[src/rtl/popcount_pkg.sv]
`default_nettype none
// +----------------------------------------------------------------------------+
// | Module      : popcount_pkg                                                 |
// | Description : Shared types and elaboration helpers for popcount_pipe.      |
// |               - stages_f : number of register stages in the reduction tree |
// |               - cnt_w_f  : width needed to hold a count of 0..WIDTH        |
// |               - popcount_sb_t : sideband that travels with each beat       |
// | Revision    : 1.0 - initial release                                        |
// +----------------------------------------------------------------------------+
package popcount_pkg;

  // Per-beat control information carried alongside the partial sums.
  typedef struct packed {
    logic valid;
    logic zeros;
    logic last;
  } popcount_sb_t;

  // One register stage per LPS adder levels, rounded up so the final level
  // always ends on a register.
  function automatic int stages_f(input int width, input int lps);
    int levels;
    levels = $clog2(width);
    return (levels + lps - 1) / lps;
  endfunction

  function automatic int cnt_w_f(input int width);
    return $clog2(width + 1);
  endfunction

endpackage
`default_nettype wire

[src/rtl/popcount_tree_lvl.sv]
`default_nettype none
// +----------------------------------------------------------------------------+
// | Module      : popcount_tree_lvl                                            |
// | Description : One combinational level of the popcount adder tree.         |
// |               Adds adjacent pairs of IN_W-bit partial sums into N_OUT      |
// |               partial sums of IN_W+1 bits, so no carry is ever lost.       |
// | Ports       : in_sums  [2*N_OUT*IN_W]   packed input partials, pair j at   |
// |                                          slots 2j and 2j+1                 |
// |               out_sums [N_OUT*(IN_W+1)] packed output partials             |
// | Revision    : 1.0 - initial release                                        |
// +----------------------------------------------------------------------------+
module popcount_tree_lvl
  import popcount_pkg::*;
#(
  parameter int IN_W  = 1,
  parameter int N_OUT = 1
) (
  input  logic [2*N_OUT*IN_W-1:0]   in_sums,
  output logic [N_OUT*(IN_W+1)-1:0] out_sums
);

  for (genvar j = 0; j < N_OUT; j++) begin : g_pair
    logic [IN_W:0] w_a;
    logic [IN_W:0] w_b;

    assign w_a = {1'b0, in_sums[(2*j)*IN_W   +: IN_W]};
    assign w_b = {1'b0, in_sums[(2*j+1)*IN_W +: IN_W]};
    assign out_sums[j*(IN_W+1) +: (IN_W+1)] = w_a + w_b;
  end

endmodule
`default_nettype wire

[src/rtl/popcount_pipe.sv]
`default_nettype none
// +----------------------------------------------------------------------------+
// | Module      : popcount_pipe                                                |
// | Description : Pipelined population counter with valid/ready on both       |
// |               sides. Stage 0 registers the (optionally inverted) word,     |
// |               then a balanced adder tree is registered every               |
// |               LEVELS_PER_STAGE levels; the last tree register drives the   |
// |               outputs. Latency is STAGES clocks after acceptance.          |
// |               The whole pipe advances together on en = !out_valid ||       |
// |               out_ready; bubbles are kept.                                 |
// | Ports       : clk, rst        clock, synchronous active-high reset         |
// |               in_valid/ready  input handshake (in_ready = en)              |
// |               in_data [WIDTH] word to count                                |
// |               in_zeros        1 = count zeros for this beat                |
// |               in_last         frame end (accumulator build only)           |
// |               out_valid/ready result handshake                             |
// |               out_count[CNT_W] per-beat count                              |
// |               out_acc [ACC_W] running frame sum incl. current beat         |
// |               out_sat         frame saturated (accumulator build only)     |
// | Config      : define POPCOUNT_PIPE_ACCUM_EN to add the frame accumulator   |
// |               (in_last, out_acc, out_sat, ACC_W).                          |
// | Revision    : 1.0 - initial release                                        |
// +----------------------------------------------------------------------------+
module popcount_pipe
  import popcount_pkg::*;
#(
  parameter int WIDTH            = 32,
  parameter int LEVELS_PER_STAGE = 2,
`ifdef POPCOUNT_PIPE_ACCUM_EN
  parameter int ACC_W            = 16,
`endif
  localparam int CNT_W           = cnt_w_f(WIDTH)
) (
  input  logic             clk,
  input  logic             rst,
  input  logic             in_valid,
  output logic             in_ready,
  input  logic [WIDTH-1:0] in_data,
  input  logic             in_zeros,
`ifdef POPCOUNT_PIPE_ACCUM_EN
  input  logic             in_last,
`endif
  output logic             out_valid,
  input  logic             out_ready,
  output logic [CNT_W-1:0] out_count
`ifdef POPCOUNT_PIPE_ACCUM_EN
  ,
  output logic [ACC_W-1:0] out_acc,
  output logic             out_sat
`endif
);

  localparam int LEVELS = $clog2(WIDTH);
  localparam int PAD_W  = 1 << LEVELS;
  localparam int STAGES = stages_f(WIDTH, LEVELS_PER_STAGE);

  // --------------------------------------------------------------------------
  // Global enable: every register in the pipe moves or holds together.
  // --------------------------------------------------------------------------
  logic w_en;

  assign w_en      = !out_valid || out_ready;
  assign in_ready  = w_en;

  // --------------------------------------------------------------------------
  // Sideband pipe: index 0 is the input register, index STAGES the output.
  // --------------------------------------------------------------------------
  popcount_sb_t r_sb [0:STAGES];
  popcount_sb_t w_sb_in;

  always_comb begin
    w_sb_in       = '0;
    w_sb_in.valid = in_valid;
    w_sb_in.zeros = in_zeros;
`ifdef POPCOUNT_PIPE_ACCUM_EN
    w_sb_in.last  = in_last;
`endif
  end

  always_ff @(posedge clk) begin
    if (rst) begin
      for (int s = 0; s <= STAGES; s++) begin
        r_sb[s] <= '0;
      end
    end else if (w_en) begin
      r_sb[0] <= w_sb_in;
      for (int s = 1; s <= STAGES; s++) begin
        r_sb[s] <= r_sb[s-1];
      end
    end
  end

  assign out_valid = r_sb[STAGES].valid;

  // --------------------------------------------------------------------------
  // Stage 0: invert for zeros mode and zero-pad to a power of two. Padding
  // bits are zero after the XOR so they never contribute to the count.
  // --------------------------------------------------------------------------
  logic [PAD_W-1:0] w_bits;
  logic [PAD_W-1:0] r_bits;

  always_comb begin
    w_bits              = '0;
    w_bits[WIDTH-1:0]   = in_data ^ {WIDTH{in_zeros}};
  end

  always_ff @(posedge clk) begin
    if (rst) begin
      r_bits <= '0;
    end else if (w_en) begin
      r_bits <= w_bits;
    end
  end

  // --------------------------------------------------------------------------
  // Adder tree. Level k holds PAD_W>>k partials of k+1 bits. A register is
  // placed after every LEVELS_PER_STAGE levels and always after the last one.
  // --------------------------------------------------------------------------
  for (genvar k = 1; k <= LEVELS; k++) begin : g_lvl
    localparam int N_OUT = PAD_W >> k;

    logic [2*N_OUT*k-1:0]   lvl_in;
    logic [N_OUT*(k+1)-1:0] lvl_sum;
    logic [N_OUT*(k+1)-1:0] lvl_out;

    if (k == 1) begin : g_src_bits
      assign lvl_in = r_bits;
    end else begin : g_src_prev
      assign lvl_in = g_lvl[k-1].lvl_out;
    end

    popcount_tree_lvl #(
      .IN_W  (k),
      .N_OUT (N_OUT)
    ) u_lvl (
      .in_sums  (lvl_in),
      .out_sums (lvl_sum)
    );

    if (((k % LEVELS_PER_STAGE) == 0) || (k == LEVELS)) begin : g_reg
      logic [N_OUT*(k+1)-1:0] r_sum;

      always_ff @(posedge clk) begin
        if (rst) begin
          r_sum <= '0;
        end else if (w_en) begin
          r_sum <= lvl_sum;
        end
      end

      assign lvl_out = r_sum;
    end else begin : g_comb
      assign lvl_out = lvl_sum;
    end
  end

  // The root is LEVELS+1 bits; for non power-of-two widths the top bit can
  // never be set (count <= WIDTH), so CNT_W bits hold every value.
  assign out_count = g_lvl[LEVELS].lvl_out[CNT_W-1:0];

  // Fields and bits that are carried for uniformity but not consumed.
  logic [STAGES:0] w_unused_sb;
  logic            w_unused_root;

  for (genvar s = 0; s <= STAGES; s++) begin : g_sb_unused
    assign w_unused_sb[s] = r_sb[s].zeros ^ r_sb[s].last;
  end

  assign w_unused_root = ^g_lvl[LEVELS].lvl_out;

`ifdef POPCOUNT_PIPE_ACCUM_EN
  // --------------------------------------------------------------------------
  // Frame accumulator, updated only when a result is consumed so a stalled
  // beat is added exactly once. out_acc already includes the beat on the
  // output so downstream sees the running total without waiting a cycle.
  // --------------------------------------------------------------------------
  localparam int SUM_W = ((ACC_W > CNT_W) ? ACC_W : CNT_W) + 1;

  logic [ACC_W-1:0] r_acc;
  logic             r_sat;
  logic [SUM_W-1:0] w_sum;
  logic             w_ovf;
  logic [ACC_W-1:0] w_acc_next;

  assign w_sum      = SUM_W'(r_acc) + SUM_W'(out_count);
  assign w_ovf      = |w_sum[SUM_W-1:ACC_W];
  assign w_acc_next = w_ovf ? {ACC_W{1'b1}} : w_sum[ACC_W-1:0];

  assign out_acc    = w_acc_next;
  assign out_sat    = r_sat | w_ovf;

  always_ff @(posedge clk) begin
    if (rst) begin
      r_acc <= '0;
      r_sat <= 1'b0;
    end else if (out_valid && out_ready) begin
      if (r_sb[STAGES].last) begin
        r_acc <= '0;
        r_sat <= 1'b0;
      end else begin
        r_acc <= w_acc_next;
        r_sat <= r_sat | w_ovf;
      end
    end
  end
`endif

endmodule
`default_nettype wire

[config.mk]
export PLATFORM = asap7
export DESIGN_NAME = popcount_pipe
export DESIGN_NICKNAME = d
export VERILOG_FILES = /design/src/rtl/popcount_pkg.sv /design/src/rtl/popcount_tree_lvl.sv /design/src/rtl/popcount_pipe.sv
export SDC_FILE = /design/constraint.sdc
export NUM_CORES = 1
export LEC_CHECK = 0
export BUFFER_PORTS_ARGS = -buffer_cell BUFx3_ASAP7_75t_R
export CORE_ASPECT_RATIO = 1.1
export CORE_MARGIN = 2.5
export CORE_UTILIZATION = 60
export CORNER = BC
export DETAILED_ROUTE_END_ITERATION = 8
export PLACE_DENSITY = 0.91
export RECOVER_POWER = 25
export REMOVE_ABC_BUFFERS = 1
export SETUP_SLACK_MARGIN = 5.0
export SYNTH_ARGS = -nofsm -noshare
export SYNTH_HDL_FRONTEND = slang
export SYNTH_HIERARCHICAL = 1
export SYNTH_MINIMUM_KEEP_SIZE = 0
export SYNTH_SLANG_ARGS = --single-unit
[constraint.sdc]
# times in ps, capacitances in fF
create_clock -name clk -period 590 [get_ports clk]
set_input_delay 29.5 -clock clk [delete_from_list [all_inputs] [get_ports clk]]
set_output_delay 29.5 -clock clk [all_outputs]
set_load 1 [all_outputs]
# == After elaboration in Yosys (flattened, before gate mapping) ==
# Memory sizes are Yosys's and may differ from the RTL's.
# Cells that the tools add are included.
# op_classes
add_sub_neg,31
multipliers,0
div_mod_pow,0
n_lt_le_gt_ge,0
eq_ne,0
n_shift,0
n_mux,9
n_bitwise,5
reduce_logical,2
# ops
op,count
adder 1 x 1 -> 2 bit,16
XOR 32 bit,1
adder 2 x 2 -> 3 bit,8
adder 3 x 3 -> 4 bit,4
2-to-1 mux 3 bit,4
adder 4 x 4 -> 5 bit,2
adder 5 x 5 -> 6 bit,1
2-to-1 mux 1 bit,5
bitwise OR 1 bit,4
zero test 1 bit,1
logical OR 1 bit,1
# totals
regBits,72
latchBits,0
ramBits,12
rom_bits,0
in_bits,37
out_inout_bits,8
mem_count,1
# memory_table
name,depth,width,rd,rd_ports_with_merged_regs,wr,line,rtl
r_sb,4,3,4,0,4,popcount_pipe.sv:68,popcount_sb_t r_sb [0:STAGES];

# == Longest topological paths before layout ==
# Gate-level depths: netlist of the first run.
# An unclocked memory read counts as a cell.
# logic_depth
word_depth,7
ltp_mapped,10
mapped_depth_nobuf,10

# == By module ==
# Netlist of the first run, hierarchy kept.
# by_module_without_submodules
mod,instances,cells_each,area_per_inst_um2
popcount_pipe,1,364,49.178
popcount_tree_lvl (g_lvl[3].u_lvl),1,40,5.263
popcount_tree_lvl (g_lvl[2].u_lvl),1,40,4.432
popcount_tree_lvl (g_lvl[1].u_lvl),1,32,4.199
popcount_tree_lvl (g_lvl[4].u_lvl),1,32,4.170
popcount_tree_lvl (g_lvl[5].u_lvl),1,20,2.668

# == Worst setup path before layout of the first run ==
# OpenSTA, ideal clock, no wires.
# synth_timing
path_kind,reg-to-reg
start,register g_lvl[2].g_reg.r_sum[6]
end,register g_lvl[4].g_reg.r_sum[2]
arrival_ps,263.9
t_required_ps,579.9
path_slack_ps,316.0
stages_incl_launch_ff,9
period_less_slack_ps,274.0
path_cell_list,DFFHQNx1 -> INVx1 -> NAND2x1 -> FAx1 -> FAx1 -> XOR2x2 -> XNOR2x2 -> OR2x2 -> OA211x2
# synth_via
elab_chain_len,2
# synth_rtl
item,line,rtl
from (decl),popcount_pipe.sv:141,logic [N_OUT*(k+1)-1:0] r_sum;
from (signal assigned),popcount_pipe.sv:147,r_sum <= lvl_sum;
adder 3 x 3 -> 4 bit,popcount_tree_lvl.sv:28,assign out_sums[j*(IN_W+1) +: (IN_W+1)] = w_a + w_b;
net g_lvl[3].lvl_out[5],popcount_pipe.sv:124,logic [N_OUT*(k+1)-1:0] lvl_out;
adder 4 x 4 -> 5 bit,popcount_tree_lvl.sv:28,
net g_lvl[4].lvl_sum[2],popcount_pipe.sv:123,logic [N_OUT*(k+1)-1:0] lvl_sum;
to (signal assigned),popcount_pipe.sv:147,
to (decl),popcount_pipe.sv:141,
# The timed path passes the listed nets, and every way through them passes these cells.
# A chain may end at the register's enable or synchronous reset.

==> results.py, run 1 <==
metrics = {
    "final_layout": {
        "layout_commonest_cell": "INVx1",
        "syn2layout_area_growth_pct": 7.53,
        "diodes": 0,
        "fin_area_um2": 75.2,
        "num-fill-cells": 548,
        "layout-drive-gt1-share_pct": 56.8,
        "layout_common_cells": "105 x INVx1, 76 x DFFHQNx1, 66 x OA21x2, 44 x OA211x2, 42 x OR2x2",
        "nNetsFinal": 611,
    },
    "setup_path": {
        "path_class": "reg -> out",
        "worstPathMaxFanout": 77,
        "critical_path.startpoint": "r_sb[3][2]$_SDFFCE_PN0P_",
        "critPathLaunchType": "flop",
        "cp_data_required_time_ps": 561,
        "cp_top_family": "buffers and inverters",
        "slowest_stage": "INVx1",
        "cp_slowest_stage_delay_ps": 209,
        "r2r-end": "g_lvl[1].lvl_in[28]$_SDFFE_PP0P_",
        "endpoint_kind": "primary output",
        "path_cells": "NOR2x2 > INVx1 > BUFx3",
        "crit_buf_inv": 2,
        "crit_path_end": "in_ready",
        "r2r_setup_slack_ps": 104,
        "worstPathArrival_ps": 478,
        "reg2reg_from": "r_sb[3][2]$_SDFFCE_PN0P_",
        "critical_path_depth": 3,
        "reg2reg_depth": 4,
    },
    "yosys": {
        "syn_area_um2": 69.9,
        "avgSynthCellArea_um2": 0.132,
        "netlist-cell-type-count": 28,
        "yosys_warnings": 37,
        "ys_ff_latch": 76,
        "yosysSeqAreaShare_pct": 31.7,
        "synthCells": 528,
    },
    "routing": {
        "route.vias.total": 3973,
        "drtIter0Drc": 71,
        "wire_per_inst_um": 1.54,
        "wirelength_um": 990,
        "drc_errors": 0,
        "antenna_left": 0,
        "first_pass_iters": 4,
        "vias_per_cell": 6.17,
    },
    "die": {
        "num_rows": 41,
        "die-height_um": 16.3,
        "ios": 45,
        "die-area_um2": 250,
        "fp.dieW_um": 15.3,
        "floorplan.initialDensity_pct": 61.9,
        "coreArea_um2": 113,
    },
    "timing": {
        "finalHoldViolations": 0,
        "worstMarginPinSlew_ps": 451,
        "rsz0062_at_grt": "false",
        "finalClockSkew_ps": 3.14,
        "fin_crit_ps": 507,
        "tns_ps": 0,
        "maxSlewViolCount": 77,
        "slew_headroom_pct": -40.9,
        "setup_ws_ps": 82.8,
        "min_period_over_period_pct": 86.0,
        "setup_viol": 0,
        "fmax_mhz": 1970,
    },
    "global_route": {
        "track_usage_pct": 4.90,
        "grt_max_degree": 78,
        "grt_pass1_vias": 3842,
        "grt_pass1_wl_mm": 1.62,
        "grt_overflow": 0,
    },
    "power_and_ir_drop": {
        "comb_power_share_pct": 40.8,
        "seq_power_share_pct": 37.4,
        "power_density_mw_per_mm2": 8620,
        "sw_frac_of_total_pct": 27.6,
        "power.leakage_nw": 53.7,
        "internal_power_w": 0.000469,
        "p_clk_share_pct": 21.7,
        "net-switching-power_w": 0.000178,
        "peakVddDrop_uv": 3280,
    },
    "place": {
        "io_buffers": 44,
        "pre_cts_ws_ps": 262,
        "placed_area_um2": 73.3,
        "gp_congestion": 0.530,
        "dp_hpwl_um": 714,
    },
    "run_status": {
        "failed_checks": "capacitance limit, slew limit",
        "status": "finished with violations",
    },
    "clock_network": {
        "cts.sinks": 76,
        "cts.clk_slew.worst_paths_ps": 17,
        "htreeDepth": 3,
        "numCtsBuffers": 9,
        "cts.path.max_buffers": 2,
        "clk_latency_ps": 48,
        "root_buffer": "BUFx4",
        "cts_tree": "built",
    },
    "hold_path": {
        "hold_path_class": "in -> reg",
    },
    "run": {
        "maxCapViolCount": 1,
    },
}
## layout make-up
class                      count  area, µm²  area share [%]
multi-input combinational    319       40.2            53.5
sequential                    76       22.2            29.5
inverter                     106       4.65            6.19
timing repair buffer          47       3.97            5.28
tap                           82       2.39            3.18
clock buffer                  14       1.81            2.40
## Yosys cell counts
library cell	count	share of area [%]
AO21x1	2	0.25
AO31x2	2	0.67
AOI21x1	1	0.17
AND3x1	1	0.13
BUFx2	12	1.3
XOR2x2	41	9.4
XNOR2x2	11	2.5
AO22x2	5	1.0
BUFx6f	9	1.9
BUFx12f	1	0.38
AO22x1	3	0.56
XOR2x1	24	6.0
AO222x2	1	0.25
BUFx3	5	0.63
NOR2x2	1	0.21
OA22x2	4	0.83
OA211x2	44	7.3
INVx1	104	6.5
DFFHQNx1	76	32
AO211x2	1	0.33
OR2x2	42	5.3
XNOR2x1	9	2.3
MAJx2	8	1.5
FAx1	15	4.4
OA21x2	66	9.6
INVx2	2	0.17
NAND2x1	7	0.88
AND2x2	31	3.9
## logic make-up (layout without fill, tap and decap cells)
logic type / after synthesis / in the layout / synth area share (%)
buffers and inverters: 133 / 167 / 10.8
AOI/OAI and AO/OA: 129 / 129 / 21.1
adders and majority gates: 23 / 23 / 5.88
DFF: 76 / 76 / 31.7
and+or+nand+nor: 82 / 82 / 10.3
xor gates and xnor gates: 85 / 85 / 20.2
## worst reg2reg max path, delay by kind of cell (launching register included)
| kind | cells | stage delay [ps] |
|---|---|---|
| AOI/OAI and AO/OA | 2 | 123 |
| DFF | 1 | 45 |
| and+or+nand+nor | 1 | 48 |
| buffers and inverters | 1 | 263 |
## stage by stage
stage,hold slack [ps],util (%),power [W],instances
floorplan,24.2,-,0.000484,501
global placement,38.3,64.8,0.000510,627
detailed placement,38.8,64.8,0.000516,627
CTS,10.5,66.6,0.000652,644
global route,8.85,66.5,0.000667,644
finish,11.1,66.5,0.000648,644
## metal layers
| metal | global-route usage, % | wire, µm |
|---|---|---|
| M6 | 0 | 0 |
| M7 | 0 | 0 |
| M5 | 3.09 | 73 |
| M3 | 9.50 | 481 |
| M4 | 1.64 | 77 |
| M2 | 9.81 | 358 |
## how the worst min path moves through the flow
stage,startpoint,endpoint,depth (start not counted)
floorplan,rst,r_sb[3][2]$_SDFFCE_PN0P_,1
global placement,rst,r_sb[3][2]$_SDFFCE_PN0P_,2
detailed placement,rst,r_sb[3][2]$_SDFFCE_PN0P_,2
CTS,in_data[31],g_lvl[1].lvl_in[31]$_SDFFE_PP0P_,3
global route,in_data[12],g_lvl[1].lvl_in[12]$_SDFFE_PP0P_,3
finish,in_data[30],g_lvl[1].lvl_in[30]$_SDFFE_PP0P_,3
## registers in the layout, indices dropped and copies added, names as in the netlist
| signal | count |
|---|---|
| g_lvl.g_reg.r_sum | 34 |
| out_count | 6 |
| g_lvl.lvl_in | 32 |
| r_sb | 4 |
## power groups by stage
stage                     combinational [W]  clock [W]  sequential, W
after floorplan                    0.000235          0       0.000249
after global placement             0.000261          0       0.000249
after detailed placement           0.000266          0       0.000250
after CTS                          0.000267   0.000142       0.000243
after global routing               0.000276   0.000147       0.000243
final                              0.000264   0.000141       0.000243
## repair_timing
item	4_1_cts	5_1_grt
setup buffers	0	0
hold buffers	3	0
hold endpoints to repair	2	0
resized for setup	0	0
No activity file was read; power rests on OpenSTA's default activity.
==> run 2, diff against run 1 <==
CORE_UTILIZATION = 40   (was 60)
CTS_BUF_LIST = BUFx4_ASAP7_75t_R BUFx8_ASAP7_75t_R BUFx16f_ASAP7_75t_R   (was unset)
PLACE_DENSITY = 0.68   (was 0.91)
==> run 2 against run 1 <==
  * The flow still finishes with violations (capacitance limit, slew limit)
  * Design area grew 0.43%
  * Clock power shrank 11%
  * Total power shrank 2.5%
  * Sequential power is essentially flat
  * Via count shrank 2.5%
  * Critical path depth is the same
  * Global-route usage shrank 1.1 points
  * Clock skew shrank 0.19 ps
  * Wire length shrank 1.8%
  * Largest power group unchanged
  * Highest routed layer unchanged
==> results.py, run 2 (synthesis gave the netlist of run 1 again) <==
metrics = {
    "run_status": {
        "status": "finished with violations",
        "failed_checks": "capacitance limit, slew limit",
    },
    "run": {
        "maxCapViolCount": 1,
    },
    "routing": {
        "first_pass_iters": 4,
        "drtIter0Drc": 63,
        "drc_errors": 0,
        "vias_per_cell": 5.84,
        "wire_per_inst_um": 1.47,
        "route.vias.total": 3874,
        "wirelength_um": 972,
        "antenna_left": 0,
    },
    "clock_network": {
        "postCtsResizedCells": 0,
        "cts.path.max_buffers": 2,
        "root_buffer": "BUFx4",
        "numCtsBuffers": 9,
        "htreeDepth": 3,
        "cts_tree": "built",
        "cts.clk_slew.worst_paths_ps": 18,
        "cts_setup_buffers": 0,
        "cts_hold_buf": 3,
        "clk_latency_ps": 47,
        "cts.sinks": 76,
    },
    "die": {
        "floorplan.initialDensity_pct": 41.3,
        "die-height_um": 18.9,
        "die-area_um2": 332,
        "fp.dieW_um": 17.6,
        "num_rows": 50,
        "ios": 45,
        "coreArea_um2": 169,
    },
    "global_route": {
        "grt_max_degree": 78,
        "grt_pass1_vias": 3830,
        "track_usage_pct": 3.77,
        "grt_pass1_wl_mm": 1.68,
        "grt_overflow": 0,
    },
    "timing": {
        "min_period_over_period_pct": 80.5,
        "setup_viol": 0,
        "fin_crit_ps": 475,
        "finalClockSkew_ps": 2.95,
        "worstMarginPinSlew_ps": 399,
        "tns_ps": 0,
        "setup_ws_ps": 115,
        "fmax_mhz": 2100,
        "finalHoldViolations": 0,
        "rsz0062_at_grt": "false",
        "maxSlewViolCount": 77,
        "slew_headroom_pct": -24.7,
    },
    "place": {
        "pre_cts_ws_ps": 259,
        "io_buffers": 44,
        "placed_cells": 645,
        "gp_congestion": 0.519,
        "dp_hpwl_um": 703,
    },
    "final_layout": {
        "diodes": 0,
        "regMostFlops": "g_lvl.g_reg.r_sum",
        "multi_input_area_um2": 40.2,
        "fin_cells": 663,
        "nNetsFinal": 611,
        "regArea_um2": 22.2,
        "layout_commonest_cell": "INVx1",
        "syn2layout_area_growth_pct": 7.99,
        "largest_reg_flops": 34,
        "num-fill-cells": 847,
        "layout-drive-gt1-share_pct": 56.8,
        "layout_common_cells": "105 x INVx1, 76 x DFFHQNx1, 66 x OA21x2, 44 x OA211x2, 42 x OR2x2",
    },
    "hold_path": {
        "hold_start": "rst",
        "hold_path_class": "in -> reg",
    },
    "setup_path": {
        "endpoint_kind": "primary output",
        "cp_slowest_stage_delay_ps": 196,
        "worstPathArrival_ps": 446,
        "reg2reg_from": "r_sb[3][2]$_SDFFCE_PN0P_",
        "path_cells": "NOR2x2 > INVx1 > BUFx3",
        "cp_data_required_time_ps": 561,
        "slowest_stage": "INVx1",
        "critPathLaunchType": "flop",
        "critical_path.startpoint": "r_sb[3][2]$_SDFFCE_PN0P_",
        "worstPathMaxFanout": 77,
        "path_class": "reg -> out",
    },
    "power_and_ir_drop": {
        "peakVddDrop_uv": 2380,
        "power.leakage_nw": 53.5,
        "power_density_mw_per_mm2": 8370,
    },
}
## run 2: through the flow
| stage | utilization [%] | area (µm²) | total power [W] | hold slack [ps] |
|---|---|---|---|---|
| 6_report | 44.6 | 75.5 | 0.000632 | 9.38 |
| 3_5_place_dp | 43.6 | 73.8 | 0.000515 | 37.3 |
| 2_1_floorplan | - | 67.0 | 0.000484 | 24.2 |
| 4_1_cts | 44.7 | 75.6 | 0.000638 | 8.07 |
| 3_3_place_gp | 43.6 | 73.8 | 0.000512 | 37.4 |
| 5_1_grt | 44.6 | 75.5 | 0.000654 | 7.05 |
## run 2: path summary, 6_finish.rpt
path | to | slack (ps) | cells after the start
min reg2reg | r_sb[3][2]$_SDFFCE_PN0P_ | 39 | 1
min | r_sb[3][2]$_SDFFCE_PN0P_ | 9 | 4
max reg2reg | g_lvl[1].lvl_in[3]$_SDFFE_PP0P_ | 162 | 4
max | in_ready | 115 | 3
## run 2: report_power, final
part	total [W]	switching, W	internal [W]
Combinational	0.000263	0.000106	0.000157
Sequential	0.000242	0.00000710	0.000235
Clock	0.000126	0.0000678	0.0000584
## run 2: area by class of cell
cell class | instances | area share, %
Clock buffer | 11 | 1.78
Clock inverter | 4 | 0.348
Inverter | 106 | 6.16
Multi-Input combinational cell | 319 | 53.2
Sequential cell | 76 | 29.4
Tap cell | 100 | 3.86
Timing Repair Buffer | 47 | 5.25
## run 2: worst max-delay path, delay by kind of cell, from the launching register on
family | cells | cell delay, ps
AND/OR/NAND/NOR | 1 | 70
buffers and inverters | 2 | 235
flip-flops | 1 | 46
## run 2: layer usage
layer	wire [µm]	track usage [%]	part of all wire [%]
M7	0	0	0
M6	0	0	0
M5	61	2.11	6.3
M4	66	1.53	6.8
M3	456	7.02	47
M2	386	7.89	40
==> run 3, diff against run 2 <==
clock period = 445 ps   (was 590 ps; I/O delays follow)
==> run 3 against run 2 <==
  * The flow still finishes with violations (capacitance limit, slew limit)
  * Flip-flop and latch count is the same
  * Hold slack lost 7.3 ps
  * Critical path depth is the same
  * Largest cell class unchanged
  * Highest routed layer unchanged
==> results.py, run 3 (synthesis gave the netlist of run 1 again) <==
metrics = {
    "run_status": {
        "status": "finished with violations",
        "failed_checks": "capacitance limit, slew limit",
    },
    "routing": {
        "antenna_left": 0,
        "first_pass_iters": 2,
        "vias_per_cell": 5.94,
        "wire_per_inst_um": 1.46,
        "wirelength_um": 973,
        "drc_errors": 0,
        "route.vias.total": 3947,
        "drtIter0Drc": 83,
    },
    "power_and_ir_drop": {
        "peakVddDrop_uv": 2220,
        "p_clk_share_pct": 18.2,
        "internal_power_w": 0.000578,
        "power.leakage_nw": 53.3,
        "seq_power_share_pct": 39.2,
        "net-switching-power_w": 0.000240,
        "sw_frac_of_total_pct": 29.4,
        "comb_power_share_pct": 42.6,
        "power_density_mw_per_mm2": 10900,
    },
    "timing": {
        "fin_crit_ps": 332,
        "setup_viol": 0,
        "fmax_mhz": 3020,
        "worstMarginPinSlew_ps": 373,
        "slew_headroom_pct": -16.6,
        "min_period_over_period_pct": 74.5,
        "setup_ws_ps": 113,
        "tns_ps": 0,
        "finalHoldViolations": 0,
        "finalClockSkew_ps": 2.87,
        "maxSlewViolCount": 77,
        "rsz0062_at_grt": "false",
    },
    "clock_network": {
        "cts.clk_slew.worst_paths_ps": 17,
        "root_buffer": "BUFx4",
        "htreeDepth": 3,
        "postCtsResizedCells": 0,
        "cts_tree": "built",
        "cts_hold_buf": 3,
        "cts_setup_buffers": 0,
        "numCtsBuffers": 9,
        "cts.path.max_buffers": 2,
        "cts.sinks": 76,
        "clk_latency_ps": 47,
    },
    "setup_path": {
        "critical_path.startpoint": "r_sb[3][2]$_SDFFCE_PN0P_",
        "path_cells": "NOR2x2 > INVx1 > BUFx3",
        "cp_data_required_time_ps": 423,
        "slowest_stage": "INVx1",
        "endpoint_kind": "primary output",
        "reg2reg_from": "r_sb[3][2]$_SDFFCE_PN0P_",
        "cp_slowest_stage_delay_ps": 150,
        "path_class": "reg -> out",
        "worstPathArrival_ps": 309,
        "worstPathMaxFanout": 76,
        "critPathLaunchType": "flop",
    },
    "final_layout": {
        "diodes": 0,
        "largest_reg_flops": 34,
        "num-fill-cells": 852,
        "layout-drive-gt1-share_pct": 57.0,
        "layout_commonest_cell": "INVx1",
        "multi_input_area_um2": 40.2,
        "layout_common_cells": "105 x INVx1, 76 x DFFHQNx1, 66 x OA21x2, 44 x OA211x2, 42 x OR2x2",
        "fin_cells": 665,
        "regArea_um2": 22.2,
        "syn2layout_area_growth_pct": 7.78,
        "regMostFlops": "g_lvl.g_reg.r_sum",
        "nNetsFinal": 612,
    },
    "hold_path": {
        "hold_start": "rst",
        "hold_path_class": "in -> reg",
    },
    "die": {
        "floorplan.initialDensity_pct": 41.3,
        "fp.dieW_um": 17.6,
        "ios": 45,
        "die-area_um2": 332,
        "die-height_um": 18.9,
        "num_rows": 50,
        "coreArea_um2": 169,
    },
    "global_route": {
        "grt_max_degree": 77,
        "track_usage_pct": 3.71,
        "use_m2_pct": 7.59,
        "grtUsagem3_pct": 6.82,
        "grt_use_m4_pct": 1.58,
        "grt_pass1_vias": 3854,
        "grt_overflow": 0,
        "gr-max-usage-layer": "M2",
        "grt_pass1_wl_mm": 1.66,
    },
    "place": {
        "gp_congestion": 0.502,
        "io_buffers": 44,
        "dp_hpwl_um": 685,
        "placed_cells": 646,
        "pre_cts_ws_ps": 153,
    },
    "run": {
        "maxCapViolCount": 1,
    },
}
run 3: cell types whose count changed in the layout (fill, tap and decap cells not counted):
cell | before | now
INVx2 | 3 | 6
BUFx16f | 1 | 0
BUFx2 | 10 | 11
INVx3 | 2 | 1
run 3: through the flow:
step	power, W	area [µm²]	util (%)	hold WS (ps)
2_1_floorplan	0.000641	67.0	-	17.0
3_3_place_gp	0.000679	73.9	43.7	29.5
3_5_place_dp	0.000682	73.9	43.7	30.1
4_1_cts	0.000827	75.5	44.6	0.564
5_1_grt	0.000848	75.3	44.6	0.0513
6_report	0.000818	75.3	44.6	2.10
run 3: metal layers:
| layer | routed length [µm] | part of all wire (%) | vias to the layer above |
|---|---|---|---|
| M1 | - | - | 1635 |
| M2 | 382 | 39 | 2172 |
| M3 | 445 | 46 | 102 |
| M4 | 75 | 7.7 | 38 |
| M5 | 69 | 7.1 | 0 |
| M6 | 0 | 0 | 0 |
| M7 | 0 | 0 | - |
run 3: layout make-up:
| class | count | area share [%] |
|---|---|---|
| inverters | 106 | 6.17 |
| multi-input cells | 319 | 53.3 |
| clock buffers | 10 | 1.35 |
| flip-flops and latches | 76 | 29.4 |
| well taps | 100 | 3.87 |
| repair buffers | 48 | 5.36 |
| clock inverters | 6 | 0.484 |
run 3: power groups by stage:
stage	registers [W]	logic [W]	clock network, W
2_1_floorplan	0.000330	0.000311	0
3_3_place_gp	0.000331	0.000348	0
3_5_place_dp	0.000331	0.000352	0
4_1_cts	0.000321	0.000353	0.000152
5_1_grt	0.000322	0.000365	0.000160
6_report	0.000321	0.000349	0.000149
run 3: final timing paths:
| path | end | cells after the start | slack, ps |
|---|---|---|---|
| worst min register to register | r_sb[3][2]$_SDFFCE_PN0P_ | 1 | 39 |
| worst max register to register | g_lvl[1].lvl_in[3]$_SDFFE_PP0P_ | 4 | 154 |
| worst min-delay path | r_sb[3][2]$_SDFFCE_PN0P_ | 4 | 2 |
| worst max-delay path | in_ready | 3 | 113 |
run 3: critical path: cells and delay by family (launching register included):
family / cells / cell delay [ps]
AND/OR/NAND/NOR: 1 / 12
buffers and inverters: 2 / 188
flip-flops: 1 / 46
